==> config.mk <==
export PLATFORM = ihp-sg13g2
export DESIGN_NAME = time_of_day_counter
export DESIGN_NICKNAME = d
export VERILOG_FILES = /design/src/rtl/time_of_day_counter.sv
export SDC_FILE = /design/constraint.sdc
export NUM_CORES = 1
export LEC_CHECK = 0
export BUFFER_PORTS_ARGS = -buffer_cell sg13g2_buf_2
export CAP_MARGIN = 10
export CORE_MARGIN = 20
export CORE_UTILIZATION = 40
export DETAILED_ROUTE_END_ITERATION = 10
export PLACE_DENSITY = 0.71
export SYNTH_ARGS = -nofsm -noshare
export SYNTH_HDL_FRONTEND = slang
export SYNTH_SLANG_ARGS = --single-unit
==> constraint.sdc <==
create_clock -name clk -period 4.2 [get_ports clk]
set_input_delay 0.84 -clock clk [delete_from_list [all_inputs] [get_ports clk]]
set_output_delay 0.84 -clock clk [all_outputs]
set_load 0.02 [all_outputs]
==> src/rtl/time_of_day_counter.sv <==
// BCD hh:mm:ss time of day driven by a synchronised 1 Hz timebase.
// Optional 12-hour AM/PM mode: define TWELVE_HOUR_EN.
module time_of_day_counter #(
    parameter int SYNC_STAGES = 2
) (
    input  logic       clk,
    input  logic       rst,
    input  logic       tick_in,
    input  logic       run,
    input  logic       load_valid,
    output logic       load_ready,
    input  logic [7:0] load_hh,
    input  logic [7:0] load_mm,
    input  logic [7:0] load_ss,
`ifdef TWELVE_HOUR_EN
    input  logic       load_pm,
    output logic       pm,
`endif
    output logic       load_err,
    output logic [7:0] hh,
    output logic [7:0] mm,
    output logic [7:0] ss,
    output logic       sec_pulse,
    output logic       day_rollover
);

    localparam int MSB = SYNC_STAGES - 1;

    typedef enum logic [1:0] {IDLE, RUN, LOAD} state_t;

    state_t state_q, state_d;

    logic [MSB:0] sync_q;
    logic [MSB:0] fill_q;
    logic         edge_q;
    logic         arm_q;
    logic         rise;
    logic         accept;
    logic         ready_q;
    logic         ld_ok;

    logic [7:0] hh_q, hh_d;
    logic [7:0] mm_q, mm_d;
    logic [7:0] ss_q, ss_d;
    logic [7:0] ld_hh_q, ld_mm_q, ld_ss_q;
    logic       sp_q, sp_d;
    logic       dr_q, dr_d;
`ifdef TWELVE_HOUR_EN
    logic       pm_q, pm_d;
    logic       ld_pm_q;
`endif

    function automatic logic bcd_ok(input logic [7:0] v, input logic [7:0] max);
        return (v[3:0] <= 4'd9) && (v[7:4] <= 4'd9) && (v <= max);
    endfunction

    function automatic logic [7:0] bcd_inc(input logic [7:0] v);
        if (v[3:0] == 4'd9)
            return {v[7:4] + 4'd1, 4'd0};
        else
            return {v[7:4], v[3:0] + 4'd1};
    endfunction

    // fill_q/arm_q hold off edge detection until edge_q holds a real
    // sample, so a tick_in already high at reset release is not a rise.
    always_ff @(posedge clk or posedge rst) begin
        if (rst) begin
            sync_q <= '0;
            fill_q <= '0;
            edge_q <= 1'b0;
            arm_q  <= 1'b0;
        end else begin
            sync_q <= {sync_q[MSB-1:0], tick_in};
            fill_q <= {fill_q[MSB-1:0], 1'b1};
            edge_q <= sync_q[MSB];
            arm_q  <= fill_q[MSB];
        end
    end

    assign rise   = sync_q[MSB] & ~edge_q & arm_q;
    assign accept = load_valid & ready_q;

    always_comb begin
        state_d = state_q;
        unique case (state_q)
            IDLE: begin
                if (accept)   state_d = LOAD;
                else if (run) state_d = RUN;
            end
            RUN: begin
                if (accept)    state_d = LOAD;
                else if (!run) state_d = IDLE;
            end
            LOAD:    state_d = run ? RUN : IDLE;
            default: state_d = IDLE;
        endcase
    end

`ifdef TWELVE_HOUR_EN
    assign ld_ok = bcd_ok(ld_ss_q, 8'h59) && bcd_ok(ld_mm_q, 8'h59) &&
                   bcd_ok(ld_hh_q, 8'h12) && (ld_hh_q != 8'h00);
`else
    assign ld_ok = bcd_ok(ld_ss_q, 8'h59) && bcd_ok(ld_mm_q, 8'h59) &&
                   bcd_ok(ld_hh_q, 8'h23);
`endif

    always_comb begin
        hh_d = hh_q;
        mm_d = mm_q;
        ss_d = ss_q;
        sp_d = 1'b0;
        dr_d = 1'b0;
`ifdef TWELVE_HOUR_EN
        pm_d = pm_q;
`endif
        if (state_q == LOAD) begin
            if (ld_ok) begin
                hh_d = ld_hh_q;
                mm_d = ld_mm_q;
                ss_d = ld_ss_q;
`ifdef TWELVE_HOUR_EN
                pm_d = ld_pm_q;
`endif
            end
        end else if (state_q == RUN && run && rise && !accept) begin
            sp_d = 1'b1;
            if (ss_q == 8'h59) begin
                ss_d = 8'h00;
                if (mm_q == 8'h59) begin
                    mm_d = 8'h00;
`ifdef TWELVE_HOUR_EN
                    if (hh_q == 8'h12) begin
                        hh_d = 8'h01;
                    end else begin
                        hh_d = bcd_inc(hh_q);
                        if (hh_q == 8'h11) begin
                            pm_d = ~pm_q;
                            dr_d = pm_q;
                        end
                    end
`else
                    if (hh_q == 8'h23) begin
                        hh_d = 8'h00;
                        dr_d = 1'b1;
                    end else begin
                        hh_d = bcd_inc(hh_q);
                    end
`endif
                end else begin
                    mm_d = bcd_inc(mm_q);
                end
            end else begin
                ss_d = bcd_inc(ss_q);
            end
        end
    end

    always_ff @(posedge clk or posedge rst) begin
        if (rst) begin
            state_q <= IDLE;
            ready_q <= 1'b0;
`ifdef TWELVE_HOUR_EN
            hh_q    <= 8'h12;
            pm_q    <= 1'b0;
            ld_pm_q <= 1'b0;
`else
            hh_q    <= 8'h00;
`endif
            mm_q    <= 8'h00;
            ss_q    <= 8'h00;
            sp_q    <= 1'b0;
            dr_q    <= 1'b0;
            ld_hh_q <= 8'h00;
            ld_mm_q <= 8'h00;
            ld_ss_q <= 8'h00;
        end else begin
            state_q <= state_d;
            ready_q <= (state_d != LOAD);
            hh_q    <= hh_d;
            mm_q    <= mm_d;
            ss_q    <= ss_d;
            sp_q    <= sp_d;
            dr_q    <= dr_d;
`ifdef TWELVE_HOUR_EN
            pm_q    <= pm_d;
`endif
            if (accept) begin
                ld_hh_q <= load_hh;
                ld_mm_q <= load_mm;
                ld_ss_q <= load_ss;
`ifdef TWELVE_HOUR_EN
                ld_pm_q <= load_pm;
`endif
            end
        end
    end

    assign load_ready   = ready_q;
    assign load_err     = (state_q == LOAD) & ~ld_ok;
    assign hh           = hh_q;
    assign mm           = mm_q;
    assign ss           = ss_q;
    assign sec_pulse    = sp_q;
    assign day_rollover = dr_q;
`ifdef TWELVE_HOUR_EN
    assign pm           = pm_q;
`endif

endmodule

==> results.yml, run 1 <==
routing:
  drcViolationCount: 0
  drt_iter0_markers: 164
  wl_um: 10200
  drt_pass1_iterations: 4
  wl_per_cell_um: 27.5
  viasPerCell: 6.37
  ant_nets: 0
  dr_total_vias: 2358
clocking:
  clockRootBuffer: "buf_4"
  holdBufCountCts: 0
  cts_buffer_depth: 2
  cts_tree: "built"
  cts.sinks: 59
  clk_latency_ns: 0.33
  numCtsBuffers: 17
  htreeDepth: 4
  cts.clk_slew.worst_paths_ns: 0.03
  post-cts-setup-buffers: 0
  cts_resized: 0
power:
  p_clk_share_pct: 28.9
  p_sw_mw: 0.328
  internal-power_mw: 1.23
  swShare_pct: 21.1
  leakage_nw: 434
  power_frac_comb_pct: 13.5
  sequentialPowerShare_pct: 57.6
  powerDensity_nw_per_um2: 253
  vdd_ir_drop_max_mv: 1.84
  finalPower_mw: 1.56
die:
  die_area_um2: 23700
  start_util_pct: 41.7
  rows: 29
  nWellTaps: 0
  dieWidth_um: 154
  ios: 57
  core_um2: 12500
  die_height_um: 154
logic_synthesis:
  yosysTopAreaCell: "dfrbpq_1"
  avgSynthCellArea_um2: 18.2
  synth-seq-cells: 59
  synthCells: 285
  syn_area_um2: 5200
  synthTopCellsByArea: "dfrbpq_1, mux2_1, o21ai_1"
  ys_warn_count: 1
  synth_fp_nets: 314
  ys_seq_area_share_pct: 55.6
  synth.top_cell.area_share_pct: 55.6
  synth.distinct_cells: 27
timing:
  setup_violations: 0
  skew_ns: 0.00336
  post-route-period-util_pct: 47.8
  fmax_mhz: 498
  slew_headroom_pct: 81.9
  finalSetupTns_ns: 0
  rsz0062_at_grt: "no"
  maxSlewViolCount: 0
  hold_viol: 0
  min_period_ns: 2.01
  drv_fanout: 1
  tightest_slew_ns: 0.455
worst_setup_path:
  path_max_fanout: 3
  cp_slowest_cell: "dfrbpq_1"
  reg2reg_to: "hh[5]$_DFFE_PP0P_"
  cpPeakStageDelay_ns: 0.22
  arrival_ns: 1.17
  worst_ep_required_time_ns: 3.36
  start_kind: "register"
  r2r_slack_ns: 2.35
  path_cells: "nor4_2, and3_1, nand3_1, and2_1, buf_2"
  crit_type: "register to output pin"
  end_kind: "output pin"
  ff2ff_path_depth: 6
  r2r-start: "ld_mm_q[7]$_DFFE_PP0P_"
global_route:
  antenna_found_initial: 0
  overflow: 0
  grt_start_max_net_pins: 17
  grt_first_pass_wirelength_um: 16000
  grt_pass1_vias: 2463
  grt_usage_pct: 6.13
place:
  place_congestion: 0.499
  dp_hpwl_um: 7810
  io_buffers: 56
min_path:
  hp-class: "register to register"
  whs_path_depth: 0
  hp-start: "fill_q[0]$_DFF_PP0_"
  min_to: "fill_q[1]$_DFF_PP0_"
job:
  max_cap_violations: 0
status:
  outcome: "complete, but fails checks"
  violations: "fanout limit"
finish:
  layout-drive-gt1-share_pct: 20.8
  num_antenna_cells: 0
  areaGrowthSynthToFinish_pct: 18.5
  nNetsFinal: 396
synth_stat cells (all sizes together):
master and n:
nand3b 1, or2 2, a22oi 11, a21oi 15, nand4 4, o21ai 41
and3 2, nor2b 11, buf 12, nor4 7, nor3 8, a221oi 3
nand2b 12, and2 16, tiehi 1, nand2 14, mux2 26, dfrbpq 59
and4 1, nor2 16, nand3 9, a21o 5, inv 9
per-stage QoR:
step	utilization (%)	instances	hold WS (ns)	setup slack, ns	instance area, um2
detailed placement	46.0	348	0.188	2.03	5740
global route	49.4	370	0.201	2.10	6160
finish	49.4	370	0.194	2.19	6160
global placement	46.0	348	0.184	2.11	5740
CTS	49.4	370	0.197	2.17	6160
floorplan	-	285	0.184	2.12	5200
critical path: cells and delay by family (launching register included):
family | cells | cell delay, ns
flip-flops | 1 | 0.22
buffers and inverters | 1 | 0.10
AND/OR/NAND/NOR | 4 | 0.52
layout make-up:
cell class,count,area [um2]
multi-input cells,204,2150
clock buffers,17,392
flip-flops and latches,59,2890
inverters,9,50.8
repair buffers,75,646
tie cells,1,7.26
fillers,708,6310
clock inverters,5,27.2
power by group through the flow:
stage / combinational (mW) / sequential [mW] / clock (mW)
2_1_floorplan: 0.122 / 0.907 / 0
3_3_place_gp: 0.209 / 0.900 / 0
5_1_grt: 0.235 / 0.905 / 0.485
4_1_cts: 0.213 / 0.896 / 0.458
3_5_place_dp: 0.211 / 0.902 / 0
6_report: 0.211 / 0.896 / 0.450
flip-flops by register name, summed over array words and instances (netlist names):
name / cells
ld_ss_q: 8
day_rollover: 1
state_q: 2
edge_q: 1
load_ready: 1
hh: 8
ld_mm_q: 8
ld_hh_q: 8
ss: 8
sec_pulse: 1
sync_q: 2
arm_q: 1
mm: 8
fill_q: 2
layer usage:
metal / GRT usage [%] / routed length, um
Metal2: 15.6 / 5600
Metal3: 9.62 / 4370
Metal4: 0 / 190
Metal5: 0 / 0
how the worst max path moves through the flow:
stage | startpoint | end | cells past startpoint
2_1_floorplan | rst | arm_q$_DFF_PP0_ | 1
3_3_place_gp | load_valid | hh[6]$_DFFE_PP0P_ | 7
3_5_place_dp | load_valid | hh[5]$_DFFE_PP0P_ | 7
4_1_cts | ld_mm_q[7]$_DFFE_PP0P_ | load_err | 5
5_1_grt | ld_mm_q[7]$_DFFE_PP0P_ | load_err | 5
6_report | ld_mm_q[7]$_DFFE_PP0P_ | load_err | 5
cells in the final DEF, fill, tap and decap left out:
master / instances
nand3b_1: 1
dfrbpq_1: 59
a221oi_1: 3
inv_2: 1
nor2b_1: 10
buf_8: 16
nand2b_1: 12
buf_1: 19
nand3_1: 9
a22oi_1: 11
or2_1: 2
nor2b_2: 1
nor4_1: 5
buf_4: 1
and4_1: 1
a21oi_1: 15
mux2_1: 26
a21o_1: 5
o21ai_1: 41
nor2_1: 16
and2_1: 16
nor3_1: 8
nor4_2: 2
tiehi: 1
nand4_1: 4
inv_1: 13
nand2_1: 14
buf_2: 56
and3_1: 2
cell families (layout without fill, tap and decap cells):
group / Yosys count / after routing / synth area share, %
AOI/OAI and AO/OA: 75 / 75 / 14.1
muxes: 26 / 26 / 9.08
DFF: 59 / 59 / 55.6
buffers and inverters: 21 / 106 / 2.93
and+or+nand+nor: 103 / 103 / 18.1
other: 1 / 1 / 0.140
(Power assumes the default switching activity.)
==> inputs of run 2 (changes only) <==
--- a/config.mk
+++ b/config.mk
@@ -10,7 +10,7 @@
 export CORE_MARGIN = 20
 export CORE_UTILIZATION = 40
 export DETAILED_ROUTE_END_ITERATION = 10
-export PLACE_DENSITY = 0.71
+export PLACE_DENSITY = 0.73
 export SYNTH_ARGS = -nofsm -noshare
 export SYNTH_HDL_FRONTEND = slang
 export SYNTH_SLANG_ARGS = --single-unit
==> constraint.sdc (replaced) <==
create_clock -name clk -period 1.8 [get_ports clk]
set_input_delay 0.36 -clock clk [delete_from_list [all_inputs] [get_ports clk]]
set_output_delay 0.36 -clock clk [all_outputs]
set_load 0.02 [all_outputs]
==> run 2 against run 1 <==
Clock skew increased by 0.0012 ns. Global-route usage is essentially flat. Critical endpoint unchanged. Critical path type unchanged. Total power up 130%. Count of clock-buffer cells in the layout stayed put. Die area unchanged. The run still ends with fanout limit unresolved. Final cell count grew 1.6%. Non-clock buffer count up 6.
==> results.yml, run 2 (same netlist as run 1, synthesis figures left out) <==
power:
  vdd_ir_drop_max_mv: 8.45
  powerDensity_nw_per_um2: 586
  leakage_nw: 423
min_path:
  min_to: "sync_q[0]$_DFF_PP0_"
  hp-start: "tick_in"
  whs_path_depth: 1
  hp-class: "input pin to register"
place:
  post-place-ws_ns: 0.217
  place_congestion: 0.496
  dp_cells: 354
  dp_hpwl_um: 7850
  io_buffers: 56
worst_setup_path:
  r2r-start: "ld_ss_q[2]$_DFFE_PP0P_"
  crit_type: "register to output pin"
  reg2reg_to: "hh[6]$_DFFE_PP0P_"
  r2r_slack_ns: 0.33
  cpPeakStageDelay_ns: 0.23
  cp_slowest_cell: "dfrbpq_1"
  path_cells: "nor2b_2, buf_1, and2_1, buf_2"
  worst_ep_required_time_ns: 1.44
  arrival_ns: 1.19
  end_kind: "output pin"
  path_max_fanout: 7
  start_kind: "register"
  ff2ff_path_depth: 6
global_route:
  grt_usage_pct: 6.09
  grt_first_pass_wirelength_um: 16000
  antenna_found_initial: 0
  grt_pass1_vias: 2493
  overflow: 0
  grt_start_max_net_pins: 17
timing:
  slew_headroom_pct: 85.0
  post-route-period-util_pct: 85.9
  skew_ns: 0.00459
  fmax_mhz: 647
  maxSlewViolCount: 0
  finalSetupTns_ns: 0
  setup_slack_ns: 0.253
  min_period_ns: 1.55
  tightest_slew_ns: 0.376
  drv_fanout: 1
  setup_violations: 0
  rsz0062_at_grt: "no"
  hold_viol: 0
clocking:
  clockRootBuffer: "buf_4"
  cts_resized: 0
  holdBufCountCts: 0
  cts.sinks: 59
  post-cts-setup-buffers: 0
  clk_latency_ns: 0.33
  cts_tree: "built"
  cts_buffer_depth: 2
  numCtsBuffers: 17
  htreeDepth: 4
  cts.clk_slew.worst_paths_ns: 0.03
finish:
  final_cell_mix: "dfrbpq_1, buf_2, o21ai_1, mux2_1, buf_1"
  final_common_cell: "dfrbpq_1"
  finalNonFillerCells: 376
  num_antenna_cells: 0
  areaGrowthSynthToFinish_pct: 19.4
  nNetsFinal: 402
  layout-drive-gt1-share_pct: 20.5
die:
  start_util_pct: 41.7
  ios: 57
  die_area_um2: 23700
  rows: 29
  core_um2: 12500
  die_height_um: 154
  nWellTaps: 0
  dieWidth_um: 154
routing:
  drcViolationCount: 0
  dr_total_vias: 2361
  ant_nets: 0
  drt_pass1_iterations: 4
  viasPerCell: 6.28
  wl_um: 10000
  drt_iter0_markers: 137
  wl_per_cell_um: 26.7
status:
  outcome: "complete, but fails checks"
  violations: "fanout limit"
job:
  max_cap_violations: 0
==> run 2: cell types whose count changed in the layout (fill, tap and decap cells not counted) <==
cell,before,now
buf_1,19,25
==> run 2: worst max path at each step <==
| stage | from | end | slack (ns) | depth (start not counted) |
|---|---|---|---|---|
| floorplan | rst | arm_q$_DFF_PP0_ | 0.20 | 1 |
| global placement | load_valid | hh[5]$_DFFE_PP0P_ | 0.24 | 7 |
| detailed placement | load_valid | hh[6]$_DFFE_PP0P_ | 0.22 | 7 |
| CTS | state_q[1]$_DFF_PP0_ | load_err | 0.23 | 4 |
| global route | state_q[1]$_DFF_PP0_ | load_err | 0.16 | 4 |
| finish | state_q[1]$_DFF_PP0_ | load_err | 0.25 | 4 |
==> run 2: cell type report <==
type,instances,area [um2]
repair buffers,81,689
multi-input cells,204,2150
tie cells,1,7.26
fillers,741,6270
inverters,9,50.8
clock inverters,5,27.2
flip-flops and latches,59,2890
clock buffers,17,392
==> run 2: per-stage QoR <==
step | area (um2) | total power, mW | hold slack, ns | util [%]
finish | 6210 | 3.64 | 0.116 | 49.8
global route | 6210 | 3.79 | 0.0882 | 49.8
CTS | 6210 | 3.66 | 0.0985 | 49.8
detailed placement | 5790 | 2.60 | 0.186 | 46.4
global placement | 5790 | 2.59 | 0.185 | 46.4
floorplan | 5200 | 2.40 | 0.184 | -
==> run 2: routing by layer <==
metal | GRT usage, % | vias up | routed length (um)
Metal5 | 0 | - | 0
Metal4 | 0 | 0 | 158
Metal3 | 9.13 | 43 | 4340
Metal2 | 16.1 | 1076 | 5550
Metal1 | - | 1242 | -
==> run 2: worst max-delay path: cells and delay by family (launching register included) <==
kind | cells | cell delay [ns]
buffers and inverters | 2 | 0.29
flip-flops | 1 | 0.23
AND/OR/NAND/NOR | 2 | 0.34
==> run 2: power by group <==
part           internal (mW)  switching (mW)
clock                  0.676           0.370
combinational          0.233           0.266
sequential              1.96           0.134
==> inputs of run 3 (changes only) <==
--- a/config.mk
+++ b/config.mk
@@ -8,9 +8,10 @@
 export BUFFER_PORTS_ARGS = -buffer_cell sg13g2_buf_2
 export CAP_MARGIN = 10
 export CORE_MARGIN = 20
-export CORE_UTILIZATION = 40
+export CORE_UTILIZATION = 45
 export DETAILED_ROUTE_END_ITERATION = 10
-export PLACE_DENSITY = 0.73
+export HOLD_SLACK_MARGIN = 0.08
+export PLACE_DENSITY = 0.8
 export SYNTH_ARGS = -nofsm -noshare
 export SYNTH_HDL_FRONTEND = slang
 export SYNTH_SLANG_ARGS = --single-unit
==> run 3 against run 2 <==
The flow still finishes with violations (fanout limit). Utilization rose by 7.2 points. Design area rose by 0.23%. Flip-flop and latch count did not move. Die area fell by 8.3%. Fmax fell by 3.9%. Largest cell class unchanged. Largest power group unchanged. Highest routed layer unchanged.
==> results.yml, run 3 (same netlist as run 1, synthesis figures left out) <==
worst_setup_path:
  crit_family: "simple AND/OR/NAND/NOR gates"
  path_max_fanout: 6
  arrival_ns: 1.82
  start_kind: "register"
  r2r-start: "ld_hh_q[6]$_DFFE_PP0P_"
  path_cells: "nor4_2, and3_1, nand4_1, a221oi_1, nor2b_1, a21o_1"
  r2r_slack_ns: 0.19
  cp_slowest_cell: "a221oi_1"
  crit_type: "register to register"
  ff2ff_path_depth: 6
  path_buf_inv: 0
  worst_ep_required_time_ns: 2.01
  end_kind: "register"
  reg2reg_to: "hh[6]$_DFFE_PP0P_"
  cpPeakStageDelay_ns: 0.44
clocking:
  clockRootBuffer: "buf_4"
  htreeDepth: 4
  cts_buffer_depth: 2
  numCtsBuffers: 17
  clk_latency_ns: 0.33
  cts_resized: 0
  post-cts-setup-buffers: 0
  cts_tree: "built"
  holdBufCountCts: 0
  cts.sinks: 59
  cts.clk_slew.worst_paths_ns: 0.03
power:
  leakage_nw: 333
  vdd_ir_drop_max_mv: 4.68
  powerDensity_nw_per_um2: 585
routing:
  wl_metal2_um: 5690
  drt_iter0_markers: 183
  routed-wl-metal3_um: 4250
  ant_nets: 0
  viasPerCell: 6.42
  wl_um: 10200
  highest_layer: "Metal4"
  dr_wl_metal4_um: 308
  wl_per_cell_um: 27.2
  drcViolationCount: 0
  dr_total_vias: 2422
  drt_pass1_iterations: 4
finish:
  layout-drive-gt1-share_pct: 20.7
  n_fill_cell: 589
  areaGrowthSynthToFinish_pct: 19.7
  num_antenna_cells: 0
  final_cell_mix: "dfrbpq_1, buf_2, o21ai_1, mux2_1, buf_1"
  multi_input_comb_area_um2: 2150
  seq_area_um2: 2890
  nNetsFinal: 403
  finalNonFillerCells: 377
  final_common_cell: "dfrbpq_1"
status:
  violations: "fanout limit"
  outcome: "complete, but fails checks"
die:
  dieWidth_um: 147
  rows: 27
  start_util_pct: 47.6
  ios: 57
  die_height_um: 147
  nWellTaps: 0
  core_um2: 10900
  die_area_um2: 21800
timing:
  slew_headroom_pct: 83.4
  maxSlewViolCount: 0
  finalSetupTns_ns: 0
  setup_violations: 0
  rsz0062_at_grt: "no"
  tightest_slew_ns: 0.415
  fmax_mhz: 621
  skew_ns: 0.00288
  hold_viol: 0
  drv_fanout: 1
  min_period_ns: 1.61
  post-route-period-util_pct: 89.4
global_route:
  antenna_found_initial: 0
  grt_usage_pct: 6.85
  grt_start_max_net_pins: 17
  grt_first_pass_wirelength_um: 16400
  overflow: 0
  grt_pass1_vias: 2460
min_path:
  whs_path_depth: 1
  hp-start: "tick_in"
  min_to: "sync_q[0]$_DFF_PP0_"
  hp-class: "input pin to register"
place:
  place_congestion: 0.502
  dp_hpwl_um: 8050
  io_buffers: 56
  dp_cells: 355
job:
  max_cap_violations: 0
-- run 3: area by class of cell --
type                    count  area share [%]
multi-input cells         204            34.5
tie cells                   1           0.117
flip-flops and latches     59            46.5
clock buffers              17            6.30
repair buffers             82            11.3
inverters                   9           0.817
clock inverters             5           0.438
-- run 3: power by group --
group	switching, mW	internal, mW	total (mW)
Clock	0.370	0.676	1.05
Combinational	0.268	0.235	0.502
Sequential	0.132	1.96	2.09
Total	0.769	2.87	3.64
-- run 3: layer usage --
layer | GRT usage [%] | vias to the layer above
Metal1 | - | 1251
Metal2 | 18.6 | 1107
Metal3 | 9.89 | 64
Metal4 | 0 | 0
Metal5 | 0 | -
-- run 3: per-stage QoR --
step / hold slack (ns) / total power, mW / instance area (um2) / utilization [%] / setup WS [ns]
2_1_floorplan: 0.184 / 2.40 / 5200 / - / 0.197
3_3_place_gp: 0.184 / 2.58 / 5800 / 53.1 / 0.250
3_5_place_dp: 0.187 / 2.61 / 5800 / 53.1 / 0.210
4_1_cts: 0.101 / 3.66 / 6220 / 56.9 / 0.236
5_1_grt: 0.0865 / 3.79 / 6220 / 56.9 / 0.133
6_report: 0.118 / 3.64 / 6220 / 56.9 / 0.191
-- run 3: how the worst max path moves through the flow --
| stage | from | end | slack, ns | cells past startpoint |
|---|---|---|---|---|
| floorplan | rst | arm_q$_DFF_PP0_ | 0.20 | 1 |
| global placement | load_valid | hh[6]$_DFFE_PP0P_ | 0.25 | 7 |
| detailed placement | load_valid | hh[5]$_DFFE_PP0P_ | 0.21 | 7 |
| CTS | ld_hh_q[6]$_DFFE_PP0P_ | hh[5]$_DFFE_PP0P_ | 0.24 | 6 |
| global route | ld_hh_q[6]$_DFFE_PP0P_ | hh[5]$_DFFE_PP0P_ | 0.13 | 6 |
| finish | ld_hh_q[6]$_DFFE_PP0P_ | hh[6]$_DFFE_PP0P_ | 0.19 | 6 |
